### config.mk
export PLATFORM = asap7
export DESIGN_NAME = gate_array_pipe
export DESIGN_NICKNAME = d
export VERILOG_FILES = /design/src/rtl/gate_array_pkg.sv /design/src/rtl/gate_array_core.sv /design/src/rtl/gate_array_pipe.sv
export SDC_FILE = /design/constraint.sdc
export NUM_CORES = 1
export LEC_CHECK = 0
export ABC_AREA = 1
export BUFFER_PORTS_ARGS = -buffer_cell BUFx4_ASAP7_75t_R
export CORE_MARGIN = 1.2
export CORE_UTILIZATION = 40
export CORNER = BC
export CTS_BUF_LIST = BUFx8_ASAP7_75t_R
export DETAILED_ROUTE_END_ITERATION = 12
export PLACE_DENSITY_LB_ADDON = 0.05
export REMOVE_ABC_BUFFERS = 1
export SLEW_MARGIN = 20
export SYNTH_ARGS = -nofsm -noshare
export SYNTH_HDL_FRONTEND = slang
export SYNTH_SLANG_ARGS = --single-unit
export TNS_END_PERCENT = 10
### constraint.sdc
# times in ps, capacitances in fF
create_clock -name clk -period 370 [get_ports clk]
set_input_delay 18.5 -clock clk [delete_from_list [all_inputs] [get_ports clk]]
set_output_delay 18.5 -clock clk [all_outputs]
set_load 5 [all_outputs]
### src/rtl/gate_array_pkg.sv
// Shared opcode definitions for the pipelined bitwise gate array.
// Opcode values are part of the external interface and must not be renumbered.
package gate_array_pkg;

    typedef enum logic [2:0] {
        OP_AND  = 3'd0,
        OP_OR   = 3'd1,
        OP_XOR  = 3'd2,
        OP_NAND = 3'd3,
        OP_NOR  = 3'd4,
        OP_XNOR = 3'd5,
        OP_NOTA = 3'd6,
        OP_PASS = 3'd7
    } gate_op_t;

    localparam int GATE_OP_W = 3;

endpackage

### src/rtl/gate_array_core.sv
// Combinational bitwise operator: (op, a, b) -> (y, zero, parity).
// Flags are derived from the full-width result, so inverting ops flip every bit first.
module gate_array_core
    import gate_array_pkg::*;
#(
    parameter int WIDTH = 8
) (
    input  gate_op_t         i_op,
    input  logic [WIDTH-1:0] i_a,
    input  logic [WIDTH-1:0] i_b,
    output logic [WIDTH-1:0] o_y,
    output logic             o_zero,
    output logic             o_par
);

    always_comb begin
        o_y = '0;
        case (i_op)
            OP_AND:  o_y = i_a & i_b;
            OP_OR:   o_y = i_a | i_b;
            OP_XOR:  o_y = i_a ^ i_b;
            OP_NAND: o_y = ~(i_a & i_b);
            OP_NOR:  o_y = ~(i_a | i_b);
            OP_XNOR: o_y = ~(i_a ^ i_b);
            OP_NOTA: o_y = ~i_a;
            OP_PASS: o_y = i_a;
            default: o_y = '0;
        endcase
    end

    assign o_zero = (o_y == '0);
    assign o_par  = ^o_y;

endmodule

### src/rtl/gate_array_pipe.sv
// Two-stage valid/ready pipeline around gate_array_core with result flags and
// a saturating count of results taken by the consumer.
module gate_array_pipe
    import gate_array_pkg::*;
#(
    parameter int WIDTH = 8,
    parameter int CNT_W = 16
) (
    input  logic             clk,
    input  logic             rst_n,
    input  logic             in_valid,
    output logic             in_ready,
    input  logic [2:0]       in_op,
    input  logic [WIDTH-1:0] in_a,
    input  logic [WIDTH-1:0] in_b,
    output logic             out_valid,
    input  logic             out_ready,
    output logic [WIDTH-1:0] out_y,
    output logic             out_zero,
    output logic             out_par,
    output logic [CNT_W-1:0] done_cnt,
    input  logic             clr_cnt
);

    logic             r_s1_valid;
    gate_op_t         r_s1_op;
    logic [WIDTH-1:0] r_s1_a;
    logic [WIDTH-1:0] r_s1_b;

    logic             r_out_valid;
    logic [WIDTH-1:0] r_out_y;
    logic             r_out_zero;
    logic             r_out_par;
    logic [CNT_W-1:0] r_cnt;

    logic             w_s1_load;
    logic             w_s2_load;
    logic             w_out_fire;
    logic [WIDTH-1:0] w_y;
    logic             w_zero;
    logic             w_par;

    // S1 may refill in the same cycle it drains into S2, so ready looks through both stages.
    assign in_ready   = !r_s1_valid || !r_out_valid || out_ready;
    assign w_s1_load  = in_valid && in_ready;
    assign w_s2_load  = r_s1_valid && (!r_out_valid || out_ready);
    assign w_out_fire = r_out_valid && out_ready;

    always_ff @(posedge clk or negedge rst_n) begin
        if (!rst_n) begin
            r_s1_valid <= 1'b0;
            r_s1_op    <= OP_AND;
            r_s1_a     <= '0;
            r_s1_b     <= '0;
        end else if (w_s1_load) begin
            r_s1_valid <= 1'b1;
            r_s1_op    <= gate_op_t'(in_op);
            r_s1_a     <= in_a;
            r_s1_b     <= in_b;
        end else if (w_s2_load) begin
            r_s1_valid <= 1'b0;
        end
    end

    gate_array_core #(
        .WIDTH (WIDTH)
    ) u_core (
        .i_op   (r_s1_op),
        .i_a    (r_s1_a),
        .i_b    (r_s1_b),
        .o_y    (w_y),
        .o_zero (w_zero),
        .o_par  (w_par)
    );

    // Output registers only move on a load, which keeps the beat stable under backpressure.
    always_ff @(posedge clk or negedge rst_n) begin
        if (!rst_n) begin
            r_out_valid <= 1'b0;
            r_out_y     <= '0;
            r_out_zero  <= 1'b0;
            r_out_par   <= 1'b0;
        end else if (w_s2_load) begin
            r_out_valid <= 1'b1;
            r_out_y     <= w_y;
            r_out_zero  <= w_zero;
            r_out_par   <= w_par;
        end else if (out_ready) begin
            r_out_valid <= 1'b0;
        end
    end

    always_ff @(posedge clk or negedge rst_n) begin
        if (!rst_n) begin
            r_cnt <= '0;
        end else if (clr_cnt) begin
            r_cnt <= '0;
        end else if (w_out_fire && (r_cnt != {CNT_W{1'b1}})) begin
            r_cnt <= r_cnt + CNT_W'(1);
        end
    end

    assign out_valid = r_out_valid;
    assign out_y     = r_out_y;
    assign out_zero  = r_out_zero;
    assign out_par   = r_out_par;
    assign done_cnt  = r_cnt;

endmodule

==> qor.yml, run 1 <==
cts_setup_buffers: 0
port_buffers: 51
ys_seq_area_share_pct: 34.1
hold_viol: 0
cts_tree: "built"
final_cells: 611
required_ps: 404
vias_per_cell: 5.60
globalplace.congestion: 0.557
first_pass_iters: 3
hold_path_depth: 3
min_to: "out_valid$_DFFE_PN0P_"
ys_types: 29
finalClockSkew_ps: 1.98
grt_start_max_net_pins: 48
end_kind: "flip-flop"
clk_pin_slew_ps: 13
dp.final_hpwl_um: 703
io-pin-count: 52
start_util_pct: 41.6
critPathMaxFanout: 13
reg2reg_to: "done_cnt[4]$_DFFE_PN0P_"
grt_pass1_vias: 3261
fill_cells: 700
dp.cells: 582
power_density_nw_per_um2: 10800
drc_errors: 0
htree_levels: 2
cap_violations: 0
reg2reg_from: "done_cnt[0]$_DFFE_PN0P_"
grt_use_total_pct: 6.10
drive_gt1_share_pct: 25.9
area_delta_synth_final_pct: 21.0
synthCells: 418
power_mw: 0.681
antenna_cells: 0
synth.avg_cell_area_um2: 0.125
cts_buffer_depth: 2
fin_crit_sh_pct: 77.3
worstMarginPinSlew_ps: 137
vias: 3424
start_kind: "flip-flop"
grt_pass1_wl_mm: 1.54
ys_async_sr_fraction_pct: 100
p_leak_nw: 32.7
post_cts_resized: 0
drt_iter0_markers: 26
startpoint: "done_cnt[0]$_DFFE_PN0P_"
ys_warn_count: 1
synth_area_um2: 52.2
dieArea_um2: 191
min_period_ps: 286
cts_buffers: 5
critical_path_class: "flip-flop to flip-flop"
cts_hold_buf: 22
rsz0062_at_grt: "no"
max_freq_mhz: 3500
peakVddDrop_uv: 3510
yosys_register_bits: 47
grt_overflow: 0
layout.nets: 553
slew_violations: 0
die_w_um: 13.8
cts_sinks: 47
slew_headroom_pct: 57.2
fp.coreArea_um2: 126
ys.flop_type: "DFFASRHQNx1"
clkLatencyLatePin_ps: 38
setup_tns_ps: 0
status: "complete, no violations"
drt-total-wl_um: 917
hold_start: "out_ready"
r2r_cells: 12
rows: 41
cts-root-buf: "BUFx8"
crit_arrival_ps: 320
die_h_um: 13.8
antenna_left: 0
hold_path_class: "input pin to flip-flop"
rrSetupSlack_ps: 84
setup_viol: 0
routedWlPerCell_um: 1.50
synth_stat cells (2+ instances only):
cell / number / area (um2)
OAI21x1: 17 / 1.98
NOR2x2: 4 / 0.583
OA21x2: 2 / 0.204
INVx1: 50 / 2.19
DFFASRHQNx1: 47 / 17.8
AOI21x1: 20 / 2.33
INVx2: 5 / 0.292
BUFx2: 13 / 0.948
AO21x1: 32 / 2.80
NAND3x1: 7 / 1.12
XOR2x2: 12 / 1.92
BUFx3: 3 / 0.262
NOR3x1: 2 / 0.321
NAND2x1: 58 / 5.07
AND3x1: 2 / 0.175
NOR2x1: 105 / 9.19
XNOR2x2: 8 / 1.28
AND5x1: 2 / 0.233
AND2x2: 15 / 1.31
NAND2x2: 5 / 0.729
final cells by class:
type	instances	area (um2)	area share [%]
clock buffers	6	1.05	1.66
clock inverters	1	0.0583	0.0923
inverters	56	2.57	4.06
multi-input cells	296	30.2	47.7
flip-flops and latches	47	17.8	28.2
well taps	82	2.39	3.78
tie cells	47	2.06	3.25
repair buffers	76	7.07	11.2
routing by layer:
| layer | vias to the layer above | track usage [%] | wire (um) | part of all wire [%] |
|---|---|---|---|---|
| M7 | - | 0 | 0 | 0 |
| M3 | 115 | 11.2 | 417 | 45 |
| M4 | 30 | 2.05 | 54 | 5.9 |
| M6 | 0 | 0 | 0 | 0 |
| M2 | 1836 | 14.9 | 415 | 45 |
| M5 | 0 | 1.78 | 30 | 3.3 |
| M1 | 1443 | - | - | - |
worst max path at each step:
stage / endpoint / slack, ps / cells past startpoint
floorplan: done_cnt[7]$_DFFE_PN0P_ / 72 / 12
global placement: done_cnt[2]$_DFFE_PN0P_ / 86 / 12
detailed placement: done_cnt[3]$_DFFE_PN0P_ / 84 / 12
CTS: done_cnt[3]$_DFFE_PN0P_ / 83 / 12
global route: done_cnt[3]$_DFFE_PN0P_ / 67 / 12
finish: done_cnt[4]$_DFFE_PN0P_ / 84 / 12
kinds of logic after synthesis:
logic type	Yosys count	synth area share, %
AND/OR/NAND/NOR	202	36.7
buffers and inverters	74	8.01
AO/OA/AOI/OAI	73	14.6
flip-flops	47	34.1
XOR/XNOR	21	6.48
other	1	0.0838
report_power, final:
group / switching (mW) / internal, mW / total, mW
clock: 0.0629 / 0.0743 / 0.137
combinational: 0.181 / 0.158 / 0.338
sequential: 0.0292 / 0.177 / 0.206
total: 0.273 / 0.409 / 0.681
cell usage in the layout (no fill, tap or decap), types with 2 or more instances in the layout:
master         n
NOR2x1       105
NAND2x1       58
BUFx4         51
INVx1         50
DFFASRHQNx1   47
TIEHIx1       47
AO21x1        32
BUFx2         22
AOI21x1       20
OAI21x1       17
AND2x2        15
XOR2x2        12
XNOR2x2        8
NAND3x1        7
INVx2          6
BUFx8          6
NAND2x2        5
NOR2x2         4
BUFx3          3
NOR3x1         2
AND5x1         2
AND3x1         2
OA21x2         2
flip-flops by register name (all words and copies together), names as in the netlist:
name        count
done_cnt       16
out_y           8
r_s1_a          8
r_s1_b          8
r_s1_op         3
out_par         1
out_valid       1
out_zero        1
r_s1_valid      1
per-stage QoR:
stage	setup WS [ps]	hold slack (ps)	area [um2]	utilization (%)
6_report	83.9	4.89	63.2	50.3
5_1_grt	67.2	3.44	63.2	50.3
4_1_cts	82.7	3.59	63.2	50.3
3_5_place_dp	84.0	37.5	60.5	48.2
3_3_place_gp	86.0	36.8	60.5	48.2
2_1_floorplan	71.9	1.60	52.6	-
worst max-delay path: stages (launching register included):
cell and delay (ps):
DFFASRHQNx1 60, NOR2x2 19, NAND2x2 14, NOR2x2 11
NAND2x2 16, NOR2x2 16, NAND3x2 16, NOR2x2 21
NAND2x2 14, OAI21x1 24, BUFx3 35, NAND2x1 16
AOI21x1 9
Note: power is estimated with default switching activity, not from simulation.
==> inputs of run 2 (changes only) <==
clock period = 260 ps   (was 370 ps; I/O delays follow)
==> run 2 against run 1 <==
Net effect: the run now ends with negative hold slack unresolved; worst setup slack got worse by 73 ps; hold slack got worse by 5.2 ps; clock skew increased by 0.23 ps; register-to-register slack got worse by 73 ps; routed wire length increased by 4.0%; fmax increased by 15%; via count increased by 4.1%; clock power increased by 36%; combinational power increased by 54%; critical path type unchanged; largest cell class unchanged; highest routed layer unchanged.
==> qor.yml, run 2 (same netlist as run 1, synthesis figures left out) <==
status: "complete, but fails checks"  # was complete, no violations
failed_checks: "negative hold slack"
grt_use_total_pct: 6.36  # was 6.10%
die_h_um: 13.8  # unchanged
slew_violations: 0  # unchanged
first_pass_iters: 2  # was 3
p_sw_mw: 0.403  # was 0.273 mW
timing.hold.ws_ps: -0.353  # was 4.89 ps
rows: 41  # unchanged
dieArea_um2: 191  # unchanged
p_int_mw: 0.591  # was 0.409 mW
antenna_cells: 0  # unchanged
fin_ws_ps: 11.0  # was 83.9 ps
cts_buffer_depth: 2  # unchanged
cts_sinks: 47  # unchanged
fin_area_um2: 65.9  # was 63.2 um2
antenna_left: 0  # unchanged
layout_common_cells: "NOR2x1 (105), NAND2x1 (57), INVx1 (51), BUFx4 (51)"  # was NOR2x1 (105), NAND2x1 (58), BUFx4 (51)
largest_reg_flops: 16  # unchanged
fin_util_pct: 52.5  # was 50.3%
vias_per_cell: 5.59  # was 5.60
cap_violations: 0  # unchanged
drive_gt1_share_pct: 29.7  # was 25.9%
setup_viol: 0  # unchanged
vias: 3564  # was 3,424
start_kind: "flip-flop"  # unchanged
final_common_cell: "NOR2x1"  # unchanged
critPathMaxFanout: 5  # was 13
fin_crit_sh_pct: 95.8  # was 77.3%
critical_path_class: "flip-flop to flip-flop"  # unchanged
start_util_pct: 41.6  # unchanged
cts_buffers: 5  # unchanged
grt_pass1_vias: 3475  # was 3,261
port_buffers: 51  # unchanged
drt_iter0_markers: 63  # was 26
slew_headroom_pct: 70.3  # was 57.2%
cts_tree: "built"  # unchanged
required_ps: 284  # was 404 ps
hold_path_class: "input pin to async pin"  # was input pin to flip-flop
die_w_um: 13.8  # unchanged
cts-root-buf: "BUFx8"  # unchanged
p_comb_share_pct: 52.3  # was 49.7%
grt_overflow: 0  # unchanged
clkLatencyLatePin_ps: 38  # about the same
clkPwrFrac_pct: 18.9  # was 20.1%
seqPwrFrac_pct: 28.9  # was 30.2%
p_sw_share_pct: 40.6  # was 40.0%
peakVddDrop_uv: 4420  # was 3510 uV
htree_levels: 2  # unchanged
crit_arrival_ps: 273  # was 320 ps
power_mw: 0.994  # was 0.681 mW
setup_tns_ps: 0  # unchanged
io-pin-count: 52  # unchanged
rsz0062_at_grt: "no"  # unchanged
drc_errors: 0  # unchanged
grt_pass1_wl_mm: 1.62  # was 1.54 mm
power_density_nw_per_um2: 15100  # was 10,800 nW/um2
globalplace.congestion: 0.574  # was 0.557
dp.final_hpwl_um: 737  # was 703 um
dp_slack_ps: 7.21  # was 84.0 ps
layout.nets: 578  # was 553
grt_start_max_net_pins: 48  # unchanged
routedWlPerCell_um: 1.50  # about the same
clk_pin_slew_ps: 14  # was 13 ps
r2r_cells: 10  # was 12
fp.coreArea_um2: 126  # unchanged
worstMarginPinSlew_ps: 95.0  # was 137 ps
min_period_ps: 249  # was 286 ps
finalClockSkew_ps: 2.21  # was 1.98 ps
max_freq_mhz: 4020  # was 3500 MHz
drt-total-wl_um: 954  # was 917 um
area_delta_synth_final_pct: 26.2  # was 21.0%
p_leak_nw: 35.4  # was 32.7 nW
place_area_um2: 61.7  # was 60.5 um2
end_kind: "flip-flop"  # unchanged
hold_viol: 1  # was 0
==> run 2: cell types whose count changed in the layout (fill, tap and decap cells not counted) <==
cell     previous run  this run
INVx1              50        51
INVx2               6         5
NAND3x1             7         5
NAND2x2             5         6
BUFx3               3        22
NAND3x2             1         3
BUFx2              22        23
BUFx8               6         5
INVx3               0         1
BUFx4f              0         1
NAND2x1            58        57
BUFx6f              0         4
INVx4               1         2
==> run 2: per-stage QoR <==
step	instances	hold slack (ps)
after floorplan	446	-3.90
after global placement	594	31.3
after detailed placement	594	32.2
after CTS	625	1.95
after global routing	637	1.80
final	637	-0.353
==> run 2: path summary, 6_finish.rpt <==
path	from	end	slack (ps)
setup / recovery	r_s1_op[1]$_DFFE_PN0P_	out_par$_DFFE_PN0P_	11
hold / removal	rst_n	r_s1_a[5]$_DFFE_PN0P_	-0.4
setup reg to reg	r_s1_op[1]$_DFFE_PN0P_	out_par$_DFFE_PN0P_	11
hold reg to reg	done_cnt[14]$_DFFE_PN0P_	done_cnt[14]$_DFFE_PN0P_	38
max in group asynchronous	rst_n	r_s1_b[0]$_DFFE_PN0P_	237
min in group clk	in_b[6]	r_s1_b[6]$_DFFE_PN0P_	3
==> run 2: area by class of cell <==
type | count | area (um2)
Fill cell | 701 | 59.6
Tie cell | 47 | 2.06
Inverter | 56 | 2.58
Tap cell | 82 | 2.39
Clock buffer | 5 | 0.875
Multi-Input combinational cell | 296 | 30.5
Clock inverter | 3 | 0.190
Sequential cell | 47 | 17.8
Timing Repair Buffer | 101 | 9.51
==> run 2: routing by layer <==
metal  GRT usage [%]  vias up  wire length (um)
M1                 -     1492                 -
M2              15.0     1932               429
M3              12.3      108               446
M4              1.93       32                46
M5              1.84        0                32
M6                 0        0                 0
M7                 0        -                 0
==> run 2: worst max-delay path, cell delays in order, from the launching register on <==
cell         delay (ps)
DFFASRHQNx1          51
BUFx3                26
NAND2x1              17
INVx1                18
NAND3x1              18
OAI21x1              12
NOR2x1               16
XOR2x2               28
XOR2x2               20
XOR2x1               18
AOI21x1               9
==> run 2: power groups by stage <==
stage	Clock [mW]	Sequential (mW)	Combinational (mW)
5_1_grt	0.199	0.290	0.546
3_3_place_gp	0	0.292	0.493
6_report	0.187	0.287	0.519
4_1_cts	0.193	0.288	0.504
3_5_place_dp	0	0.292	0.495
2_1_floorplan	0	0.300	0.383
==> run 2: timing repair <==
| item | in CTS | in global routing |
|---|---|---|
| endpoints found under the hold margin | 75 | 0 |
| hold buffers | 23 | 0 |
| setup endpoints to repair | 0 | 1 |
| setup buffers | 0 | 12 |
| resized for setup | 0 | 7 |
